## src/rtl/syn_fgyrus_pkg.sv

```systemverilog
// Shared types for the fgyrus PCM front end: sample-pair record, read
// scheduler states and PCM buffer geometry.
package syn_fgyrus_pkg;

  localparam int unsigned PCM_DATA_W = 32;
  localparam int unsigned PCM_ADDR_W = 7;

  function automatic int unsigned half_size(input int unsigned addr_w);
    return 32'd1 << (addr_w - 1);
  endfunction

  localparam int unsigned HALF_SIZE = half_size(PCM_ADDR_W);

  typedef struct packed {
    logic [PCM_DATA_W-1:0] lchnnl;
    logic [PCM_DATA_W-1:0] rchnnl;
    logic                  sof;
    logic                  eof;
  } pcm_pair_t;

  typedef enum logic [1:0] {
    IDLE  = 2'd0,
    RD    = 2'd1,
    DRAIN = 2'd2
  } pcm_rd_sched_st_t;

endpackage

```

## src/rtl/syn_pcm_pair_fifo.sv

```systemverilog
// Synchronous first-word-fall-through FIFO of L/R sample pairs with an
// occupancy count for the scheduler's credit logic.
module syn_pcm_pair_fifo
  import syn_fgyrus_pkg::*;
#(
  parameter int unsigned DEPTH = 4
) (
  input  logic                         clk,
  input  logic                         rst_l,
  input  logic                         push,
  input  pcm_pair_t                    wr_data,
  input  logic                         pop,
  output pcm_pair_t                    rd_data,
  output logic                         empty,
  output logic                         full,
  output logic [$clog2(DEPTH+1)-1:0]   count
);

  localparam int unsigned PW = $clog2(DEPTH);
  localparam int unsigned CW = $clog2(DEPTH + 1);

  pcm_pair_t     mem [DEPTH];
  logic [PW-1:0] wr_ptr;
  logic [PW-1:0] rd_ptr;
  logic          do_pop;

  assign empty   = (count == '0);
  assign full    = (count == CW'(DEPTH));
  assign do_pop  = pop & ~empty;
  assign rd_data = mem[rd_ptr];

  always_ff @(posedge clk) begin
    if (push) mem[wr_ptr] <= wr_data;
  end

  always_ff @(posedge clk) begin
    if (!rst_l) begin
      wr_ptr <= '0;
      rd_ptr <= '0;
      count  <= '0;
    end else begin
      if (push)   wr_ptr <= wr_ptr + PW'(1);
      if (do_pop) rd_ptr <= rd_ptr + PW'(1);
      case ({push, do_pop})
        2'b10:   count <= count + CW'(1);
        2'b01:   count <= count - CW'(1);
        default: count <= count;
      endcase
    end
  end

  // Upstream credit gating must make an overflowing push impossible.
  always_ff @(posedge clk) begin
    if (rst_l) assert (!(push && full && !do_pop));
  end

endmodule

```

## src/rtl/syn_pcm_rd_sched.sv

```systemverilog
// Reads ready PCM half-buffers from both channel memories in lock-step and
// streams the returned L/R pairs to fgyrus with frame markers.
module syn_pcm_rd_sched
  import syn_fgyrus_pkg::*;
#(
  parameter int unsigned PCM_MEM_DATA_W = 32,
  parameter int unsigned PCM_MEM_ADDR_W = 7,
  parameter int unsigned FIFO_DEPTH     = 4
) (
  input  logic                      clk_ir,
  input  logic                      rst_il,
  input  logic [1:0]                pcm_data_rdy_oh,
  output logic [PCM_MEM_ADDR_W-1:0] pcm_addr,
  output logic                      pcm_rden,
  input  logic [PCM_MEM_DATA_W-1:0] lpcm_rdata,
  input  logic [PCM_MEM_DATA_W-1:0] rpcm_rdata,
  input  logic                      lpcm_rd_valid,
  input  logic                      rpcm_rd_valid,
  output logic                      smpl_valid,
  input  logic                      smpl_ready,
  output logic [PCM_MEM_DATA_W-1:0] smpl_lchnnl,
  output logic [PCM_MEM_DATA_W-1:0] smpl_rchnnl,
  output logic                      smpl_sof,
  output logic                      smpl_eof,
  output logic                      frm_done,
  output logic                      ovrflw_err,
  output logic                      sync_err
);

  localparam int unsigned CNT_W = PCM_MEM_ADDR_W - 1;
  localparam int unsigned CW    = $clog2(FIFO_DEPTH + 1);
  localparam int unsigned OCC_W = CW + 1;
  localparam logic [CNT_W-1:0] CNT_LAST = CNT_W'(half_size(PCM_MEM_ADDR_W) - 1);

  pcm_rd_sched_st_t state;
  logic [1:0]       pend;
  logic [1:0]       pend_nxt;
  logic [1:0]       acc_mask;
  logic [1:0]       in_rd;
  logic             cur_half;
  logic             last_half;
  logic             sel_half;
  logic             accept;
  logic             ovr;
  logic [CNT_W-1:0] rd_cnt;
  logic [CNT_W-1:0] ret_cnt;
  logic [CW-1:0]    outstanding;
  logic [CW-1:0]    fifo_count;
  logic [OCC_W-1:0] occ;
  logic             issue;
  logic             ret_any;
  logic             ret_pair;
  logic             ret_bad;
  logic             fifo_empty;
  logic             fifo_full;
  logic             fifo_pop;
  pcm_pair_t        push_pair;
  pcm_pair_t        head_pair;

  // Both halves pending: alternate away from the last one served.
  assign sel_half = (pend == 2'b11) ? ~last_half : pend[1];
  assign accept   = (state == IDLE) && (pend != 2'b00);
  assign acc_mask = accept ? (sel_half ? 2'b10 : 2'b01) : 2'b00;
  assign in_rd    = (state == RD) ? (cur_half ? 2'b10 : 2'b01) : 2'b00;
  assign ovr      = |(pcm_data_rdy_oh & (pend | in_rd));
  assign pend_nxt = (pend & ~acc_mask) | pcm_data_rdy_oh;

  assign occ   = {1'b0, fifo_count} + {1'b0, outstanding};
  assign issue = (state == RD) && (occ < OCC_W'(FIFO_DEPTH));

  // Returns with nothing outstanding are stale (e.g. across a reset).
  assign ret_any  = (lpcm_rd_valid | rpcm_rd_valid) && (outstanding != '0);
  assign ret_pair = lpcm_rd_valid && rpcm_rd_valid && (outstanding != '0);
  assign ret_bad  = ret_any && !ret_pair;

  assign push_pair.lchnnl = lpcm_rdata;
  assign push_pair.rchnnl = rpcm_rdata;
  assign push_pair.sof    = (ret_cnt == '0);
  assign push_pair.eof    = (ret_cnt == CNT_LAST);

  assign pcm_rden = issue;
  assign pcm_addr = {cur_half, rd_cnt};
  assign frm_done = (state == DRAIN) && (outstanding == '0);

  assign smpl_valid  = ~fifo_empty;
  assign fifo_pop    = smpl_ready & ~fifo_empty;
  assign smpl_lchnnl = fifo_empty ? '0 : head_pair.lchnnl;
  assign smpl_rchnnl = fifo_empty ? '0 : head_pair.rchnnl;
  assign smpl_sof    = ~fifo_empty & head_pair.sof;
  assign smpl_eof    = ~fifo_empty & head_pair.eof;

  always_ff @(posedge clk_ir) begin
    if (!rst_il) begin
      state       <= IDLE;
      pend        <= '0;
      cur_half    <= 1'b0;
      last_half   <= 1'b1;
      rd_cnt      <= '0;
      ret_cnt     <= '0;
      outstanding <= '0;
      ovrflw_err  <= 1'b0;
      sync_err    <= 1'b0;
    end else begin
      pend <= pend_nxt;
      if (ovr)     ovrflw_err <= 1'b1;
      if (ret_bad) sync_err   <= 1'b1;
      if (ret_any) ret_cnt    <= ret_cnt + CNT_W'(1);
      case ({issue, ret_any})
        2'b10:   outstanding <= outstanding + CW'(1);
        2'b01:   outstanding <= outstanding - CW'(1);
        default: outstanding <= outstanding;
      endcase
      case (state)
        IDLE: begin
          if (accept) begin
            state     <= RD;
            cur_half  <= sel_half;
            last_half <= sel_half;
            rd_cnt    <= '0;
            ret_cnt   <= '0;
          end
        end
        RD: begin
          if (issue) begin
            rd_cnt <= rd_cnt + CNT_W'(1);
            if (rd_cnt == CNT_LAST) state <= DRAIN;
          end
        end
        DRAIN: begin
          if (outstanding == '0) state <= IDLE;
        end
        default: state <= IDLE;
      endcase
    end
  end

  syn_pcm_pair_fifo #(
    .DEPTH (FIFO_DEPTH)
  ) u_pair_fifo (
    .clk     (clk_ir),
    .rst_l   (rst_il),
    .push    (ret_pair),
    .wr_data (push_pair),
    .pop     (fifo_pop),
    .rd_data (head_pair),
    .empty   (fifo_empty),
    .full    (fifo_full),
    .count   (fifo_count)
  );

endmodule

```

## config.mk

```make
export PLATFORM = asap7
export DESIGN_NAME = syn_pcm_rd_sched
export DESIGN_NICKNAME = d
export VERILOG_FILES = /design/src/rtl/syn_fgyrus_pkg.sv /design/src/rtl/syn_pcm_pair_fifo.sv /design/src/rtl/syn_pcm_rd_sched.sv
export SDC_FILE = /design/constraint.sdc
export NUM_CORES = 1
export LEC_CHECK = 0
export ABC_AREA = 0
export BUFFER_PORTS_ARGS = -buffer_cell BUFx2_ASAP7_75t_R
export CAP_MARGIN = 40
export CORE_UTILIZATION = 38
export CORNER = BC
export CTS_CLUSTER_DIAMETER = 5
export DETAILED_ROUTE_END_ITERATION = 16
export PLACE_DENSITY = 0.55
export SLEW_MARGIN = 20
export SYNTH_ARGS = -nofsm -noshare
export SYNTH_HDL_FRONTEND = slang
export SYNTH_HIERARCHICAL = 1
export SYNTH_MINIMUM_KEEP_SIZE = 0
export SYNTH_SLANG_ARGS = --single-unit
```

## constraint.sdc

```tcl
# times in ps, capacitances in fF
create_clock -name clk_ir -period 655 [get_ports clk_ir]
set_input_delay 32.75 -clock clk_ir [delete_from_list [all_inputs] [get_ports clk_ir]]
set_output_delay 32.75 -clock clk_ir [all_outputs]
set_load 5 [all_outputs]
```

==> results of run 1 <==
## power by group through the flow
stage          logic [mW]  clock network, mW  registers, mW
2_1_floorplan       0.791                  0           1.13
3_3_place_gp        0.855                  0           1.14
3_5_place_dp        0.868                  0           1.14
4_1_cts             0.910               1.27           1.13
5_1_grt             0.955               1.30           1.14
6_report            0.913               1.26           1.13
## flip-flops by register name, summed over array words and instances (netlist names), named ones only
| name | cells |
|---|---|
| cur_half | 1 |
| last_half | 1 |
| outstanding | 3 |
| ovrflw_err | 1 |
| pend | 2 |
| rd_cnt | 6 |
| ret_cnt | 6 |
| state | 2 |
| sync_err | 1 |
| u_pair_fifo/count | 3 |
| u_pair_fifo/mem | 264 |
| u_pair_fifo/rd_ptr | 2 |
| u_pair_fifo/wr_ptr | 2 |
## critical path: cells and delay by family (launching register included)
family,cells,cell delay (ps)
flops,1,78
buf+inv,3,76
simple gates,1,16
compound gates,2,84
## through the flow
stage               utilization  power (mW)  area, um^2
floorplan                     -        1.92         211
global placement          0.395        2.00         216
detailed placement        0.404        2.01         220
CTS                       0.464        3.31         253
global route              0.466        3.39         254
finish                    0.466        3.30         254
## layer usage
| layer | global-route usage | share of wire | vias to the layer above |
|---|---|---|---|
| M2 | 0.224 | 0.43 | 8543 |
| M4 | 0.0222 | 0.071 | 166 |
| M1 | - | - | 6329 |
| M7 | 0 | 0 | - |
| M6 | 0 | 0 | 0 |
| M5 | 0.0238 | 0.031 | 0 |
| M3 | 0.186 | 0.47 | 771 |
## worst paths after layout
path / from / endpoint / slack, ps / cells past startpoint
hold / removal: lpcm_rdata[5] / u_pair_fifo/mem[1][39] / -0.02 / 4
setup / recovery: flip-flop / smpl_rchnnl[26] / 200 / 6
setup reg to reg: outstanding[0] / u_pair_fifo/count[1] / 268 / 6
hold reg to reg: u_pair_fifo/mem[2][13] / u_pair_fifo/mem[2][13] / 46 / 2
## final cells by class
class | count | area, um^2 | share of cell area
clock buffers | 73 | 20.3 | 0.0799
well taps | 172 | 5.02 | 0.0197
clock inverters | 13 | 1.47 | 0.00580
repair buffers | 333 | 28.5 | 0.112
flip-flops and latches | 296 | 86.4 | 0.340
inverters | 231 | 10.1 | 0.0399
multi-input cells | 1062 | 102 | 0.402
==> results.json, run 1 <==
{
  "finalClockSkew_ps": 7.56,
  "rsz0062_at_grt": "false",
  "grt_max_degree": 102,
  "layout_common_cells": "BUFx2, DFFHQNx1, INVx1",
  "grt_pass1_wl_mm": 7.79,
  "cpPeakStageDelay_ps": 78,
  "hp-class": "primary input to flip-flop",
  "clkLatencyLatePin_ps": 72,
  "cts_tree": "built",
  "max_freq_ghz": 2.20,
  "hold_violations": 1,
  "slew_violations": 0,
  "holdWs_ps": -0.0177,
  "place_ws_ps": 279,
  "synth_area_um2": 211,
  "drc": 0,
  "viasPerCell": 7.25,
  "peakVddDrop_uv": 2740,
  "numPortBuffers": 148,
  "power_frac_comb": 0.276,
  "coreArea_um2": 545,
  "wirelength_mm": 5.12,
  "final.fill_count": 2820,
  "layout_min_cycle_time_ps": 455,
  "fin_crit_sh": 0.694,
  "synth.avg_cell_area_um2": 0.121,
  "end_kind": "output pin",
  "p_int_mw": 2.41,
  "path_class": "flip-flop to output pin",
  "finalNonFillerCells": 2180,
  "worst-path-max-fanout": 93,
  "final_common_cell": "BUFx2",
  "critPathSlowestCell": "DFFHQNx3",
  "switching_share": 0.271,
  "worst_ep_arrival_time_ps": 422,
  "drtAntennaViolNets": 0,
  "wl_per_cell_um": 2.35,
  "syn_inst": 1743,
  "holdBufCountCts": 152,
  "p_sw_uw": 897,
  "clock-sinks": 296,
  "die-area_um2": 653,
  "ys_warn_count": 33,
  "pin_count": 149,
  "cts_setup_buffers": 0,
  "firstDrtPassIters": 4,
  "status": "complete, but fails checks",
  "cts.clk_slew.worst_paths_ps": 9,
  "cts_made_buffers": 47,
  "nets": 2042,
  "gp_congestion": 0.526,
  "fp-row-count": 86,
  "grt_overflow_total": 0,
  "grt_pass1_vias": 14709,
  "antennaDiodeCount": 0,
  "fin_ws_ps": 200,
  "htreeDepth": 2,
  "die_width_um": 25.6,
  "seqPwrFrac": 0.341,
  "fin_tns_setup_ps": 0,
  "p_leak_nw": 175,
  "relSlewSlack": 0.146,
  "start_kind": "flip-flop",
  "syn_nets": 1814,
  "drt_iter0_drc": 352,
  "drive_above_1_share": 0.399,
  "pwr_density_cell_mw_per_mm2": 13000,
  "path_cells": "BUFx16f, BUFx6f, OA211x2, AO21x1, AND2x2, BUFx2",
  "dieHeight_um": 25.6,
  "ctsResizeCount": 0,
  "violations": "negative hold slack",
  "num_vias": 15809,
  "cts_max_path_buffers": 3,
  "clkPwrFrac": 0.383,
  "setup_viol": 0,
  "cap_violations": 0,
  "wl_m2_mm": 2.20,
  "wl_m4_um": 364,
  "required_ps": 622,
  "dpl.hpwl_mm": 2.92,
  "tightest_slew_ps": 273,
  "root_buffer": "BUFx8",
  "grt_usage": 0.0937,
  "wl_m3_mm": 2.39,
  "syn_to_final_growth_pct": 20.5,
  "start_util": 0.387,
  "dp_cells": 1936
}
Power figures use the tool's default switching activity.
==> run 2: changes to the inputs <==
Clock period 655 ps to 436 ps, I/O delays scaled along.
==> results.json, run 2 (synthesis results as in run 1) <==
{
  "worst_ep_arrival_time_ps": 334,
  "finalClockSkew_ps": 6.45,
  "nets": 2139,
  "wl_per_cell_um": 2.23,
  "htreeDepth": 2,
  "hold_violations": 0,
  "relSlewSlack": 0.323,
  "maxUsedRoutingLayer": "M5",
  "reg_top3": "u_pair_fifo/mem: 264 flops, rd_cnt: 6 flops, ret_cnt: 6 flops",
  "p_leak_nw": 178,
  "cts.clk_slew.worst_paths_ps": 9,
  "peakVddDrop_uv": 4520,
  "grt_overflow_total": 0,
  "cts_tree": "built",
  "num_vias": 16060,
  "cpPeakStageDelay_ps": 82,
  "final_common_cell": "BUFx2",
  "wl_m4_um": 367,
  "tightest_slew_ps": 216,
  "numPortBuffers": 148,
  "grt_max_degree": 103,
  "drc": 0,
  "fin_tns_setup_ps": 0,
  "gp_congestion": 0.529,
  "status": "finished clean",
  "cp_num_buf_inv": 3,
  "slew_violations": 0,
  "required_ps": 414,
  "coreArea_um2": 545,
  "grt_usage": 0.0929,
  "layout_min_cycle_time_ps": 355,
  "dieHeight_um": 25.6,
  "start_util": 0.387,
  "power_mw": 5.11,
  "die-area_um2": 653,
  "die_width_um": 25.6,
  "pwr_density_cell_mw_per_mm2": 19600,
  "rsz0062_at_grt": "false",
  "largest_reg_flops": 264,
  "antennaDiodeCount": 0,
  "firstDrtPassIters": 4,
  "syn_to_final_growth_pct": 23.6,
  "wl_m2_mm": 2.14,
  "clkLatencyLatePin_ps": 72,
  "layout_common_cells": "BUFx2, DFFHQNx1, INVx1",
  "final_core_util": 0.478,
  "grt_pass1_vias": 15133,
  "fin_crit_sh": 0.815,
  "wl_m3_mm": 2.42,
  "viasPerCell": 7.05,
  "path_cells": "INVx2, BUFx6f, AO21x1, AND2x2, BUFx2",
  "grt_pass1_wl_mm": 7.81,
  "regMostFlops": "u_pair_fifo/mem",
  "dpl.hpwl_mm": 2.89,
  "fp-row-count": 86,
  "max_freq_ghz": 2.81,
  "ctsResizeCount": 0,
  "drive_above_1_share": 0.427,
  "pin_count": 149,
  "drt_iter0_drc": 243,
  "wirelength_mm": 5.07,
  "cap_violations": 0,
  "worst-path-max-fanout": 34,
  "crit_family": "buffers and inverters",
  "drtAntennaViolNets": 0,
  "start_kind": "flip-flop",
  "path_class": "flip-flop to output pin",
  "critPathSlowestCell": "DFFHQNx1",
  "clock-sinks": 296,
  "hp-class": "primary input to flip-flop",
  "cts_made_buffers": 48,
  "root_buffer": "BUFx8",
  "cts_max_path_buffers": 3,
  "end_kind": "output pin",
  "setup_viol": 0
}
==> run 2: worst reg2reg max path, stage by stage, from the launching register on <==
cell	delay (ps)
DFFHQNx1	52
AND3x1	46
NOR2x2	26
AND3x4	52
BUFx6f	103
NOR2x1	21
AO21x1	13
BUFx2	13
==> run 2: final timing paths <==
path / start / end / slack, ps / depth (start not counted)
worst max-delay path: flip-flop / smpl_rchnnl[17] / 81 / 5
worst max register to register: outstanding[0] / u_pair_fifo/mem[0][11] / 97 / 7
worst min register to register: u_pair_fifo/mem[2][52] / u_pair_fifo/mem[2][52] / 46 / 2
worst min-delay path: rpcm_rdata[19] / u_pair_fifo/mem[1][21] / 3 / 5
==> run 2: area by class of cell <==
cell class / instances / area (um^2)
sequential: 296 / 86.4
clock buffer: 70 / 20.1
clock inverter: 18 / 2.29
fill: 2874 / 285
multi-input combinational: 1062 / 102
inverter: 231 / 10.1
tap: 172 / 5.02
timing repair buffer: 429 / 34.4
==> run 2: metal layers <==
metal,vias to the layer above,track usage
M7,-,0
M6,0,0
M5,0,0.0222
M4,146,0.0217
M3,695,0.188
M2,8695,0.220
M1,6524,-
==> run 2: through the flow <==
step	cells	setup WS (ps)	area (um^2)	hold WS [ps]
2_1_floorplan	1743	219	211	25.4
3_3_place_gp	1931	138	217	40.2
3_5_place_dp	1939	134	220	40.1
4_1_cts	2275	77.4	260	0.0434
5_1_grt	2278	65.5	261	0.00142
6_report	2278	80.7	261	3.22
==> run 2: what timing repair did <==
item / in CTS / in global routing
setup buffers: 0 / 0
hold buffers: 248 / 2
hold endpoints to repair: 275 / 2
==> run 2: power by group <==
group / internal, mW / switching, mW
clock: 1.32 / 0.581
sequential: 1.51 / 0.181
combinational: 0.877 / 0.636
total: 3.71 / 1.40
==> run 3: changes to the inputs <==
Clock period 436 ps to 340 ps, I/O delays scaled along.
==> results.json, run 3 (synthesis results as in run 1) <==
{
  "grt_max_degree": 94,
  "status": "finished clean",
  "tightest_slew_ps": 199,
  "reg_top3": "u_pair_fifo/mem: 264 flops, rd_cnt: 6 flops, ret_cnt: 6 flops",
  "hold_depth": 6,
  "root_buffer": "BUFx8",
  "syn_to_final_growth_pct": 23.6,
  "cts_tree": "built",
  "antennaDiodeCount": 0,
  "drive_above_1_share": 0.434,
  "hp-class": "primary input to flip-flop",
  "final_common_cell": "BUFx2",
  "setup_viol": 0,
  "pwr_density_cell_mw_per_mm2": 24700,
  "dpl.hpwl_mm": 2.83,
  "p_leak_nw": 175,
  "wl_per_cell_um": 2.16,
  "finalClockSkew_ps": 7.43,
  "coreArea_um2": 545,
  "firstDrtPassIters": 4,
  "slew_violations": 0,
  "die_width_um": 25.6,
  "hold_violations": 0,
  "fin_area_um2": 260,
  "layout_common_cells": "BUFx2, DFFHQNx1, INVx1",
  "fin_tns_setup_ps": 0,
  "critPathSlowestCell": "DFFHQNx3",
  "clock-sinks": 296,
  "fp-row-count": 86,
  "gp_congestion": 0.534,
  "cap_violations": 0,
  "start_kind": "flip-flop",
  "reg2regPathDepth": 6,
  "r2r_start": "outstanding[0]",
  "numPortBuffers": 148,
  "finalNonFillerCells": 2300,
  "rr_endpoint": "u_pair_fifo/mem[3][36]",
  "grt_pass1_wl_mm": 7.80,
  "worst_ep_arrival_time_ps": 307,
  "path_class": "flip-flop to output pin",
  "cts.clk_slew.worst_paths_ps": 10,
  "pin_count": 149,
  "drtAntennaViolNets": 0,
  "rsz0062_at_grt": "false",
  "clkLatencyLatePin_ps": 72,
  "peakVddDrop_uv": 5480,
  "relSlewSlack": 0.378,
  "wirelength_mm": 4.97,
  "fin_crit_sh": 0.954,
  "min_to": "outstanding[2]",
  "regMostFlops": "u_pair_fifo/mem",
  "grt_usage": 0.0916,
  "nets": 2162,
  "ff2ff_setup_slack_ps": 53,
  "holdWs_ps": 6.62,
  "cpPeakStageDelay_ps": 72,
  "path_cells": "BUFx3, OA211x2, AO21x1, AND2x2, BUFx2",
  "dp_cells": 1941,
  "drt_iter0_drc": 306,
  "worst-path-max-fanout": 38,
  "cts_made_buffers": 45,
  "viasPerCell": 7.08,
  "cts_max_path_buffers": 3,
  "layout_min_cycle_time_ps": 324,
  "htreeDepth": 2,
  "grt_overflow_total": 0,
  "start_util": 0.387,
  "holdCritStartpoint": "rpcm_rd_valid",
  "dieHeight_um": 25.6,
  "max_freq_ghz": 3.08,
  "end_kind": "output pin",
  "largest_reg_flops": 264,
  "cts_setup_buffers": 0,
  "die-area_um2": 653,
  "required_ps": 323,
  "placed_cell_area_um2": 219,
  "drc": 0,
  "num_vias": 16286,
  "grt_pass1_vias": 15266
}
run 3: cell types whose count changed in the layout (fill, tap and decap cells not counted), moves of 2 or more:
cell / delta
BUFx16f: -9
INVx6: +3
INVx8: +2
BUFx2: +24
INVx5: -3
BUFx6f: +3
BUFx24: -3
INVx3: -4
BUFx12: +4
CKINVDCx6p67: +4
CKINVDCx5p33: -2
BUFx4f: -2
BUFx3: +5
run 3: area by class of cell:
class	count	area [um^2]
clock buffer	66	18.8
sequential	296	86.4
clock inverter	18	3.09
multi-input combinational	1062	102
timing repair buffer	455	34.9
tap	172	5.02
fill	2847	285
inverter	231	10.2
run 3: power by group:
part	internal (mW)	total (mW)	switching, mW
Sequential	1.93	2.17	0.233
Combinational	1.11	1.92	0.807
Clock	1.60	2.36	0.757
Total	4.64	6.44	1.80
run 3: worst max-delay path, delay by kind of cell, from the launching register on:
family	cells	cell delay, ps
flops	1	72
buf+inv	2	61
compound gates	2	59
simple gates	1	14
run 3: worst max-delay path by stage:
stage | startpoint | endpoint | depth (start not counted)
CTS | u_pair_fifo/count[0] | smpl_rchnnl[30] | 6
detailed placement | outstanding[0] | u_pair_fifo/mem[3][40] | 6
global placement | outstanding[0] | u_pair_fifo/mem[2][34] | 6
floorplan | outstanding[0] | u_pair_fifo/mem[2][26] | 9
finish | flip-flop | smpl_lchnnl[4] | 5
global route | flip-flop | smpl_lchnnl[4] | 5
run 3: what timing repair did:
item / CTS / global route
endpoints found under the setup margin: 0 / 20
hold endpoints to repair: 278 / 0
gates resized for setup: 0 / 1
hold buffers: 275 / 0
run 3: stage by stage:
step	setup slack, ps	total power [mW]	utilization
after floorplan	123	3.69	-
after global placement	63.8	3.86	0.400
after detailed placement	63.6	3.88	0.401
after CTS	10.4	6.46	0.478
after global routing	2.69	6.62	0.478
final	15.6	6.44	0.478
run 3: metal layers:
metal	track usage	routed length (um)
M7	0	0
M6	0	0
M5	0.0209	136
M4	0.0199	333
M3	0.186	2390
M2	0.218	2110
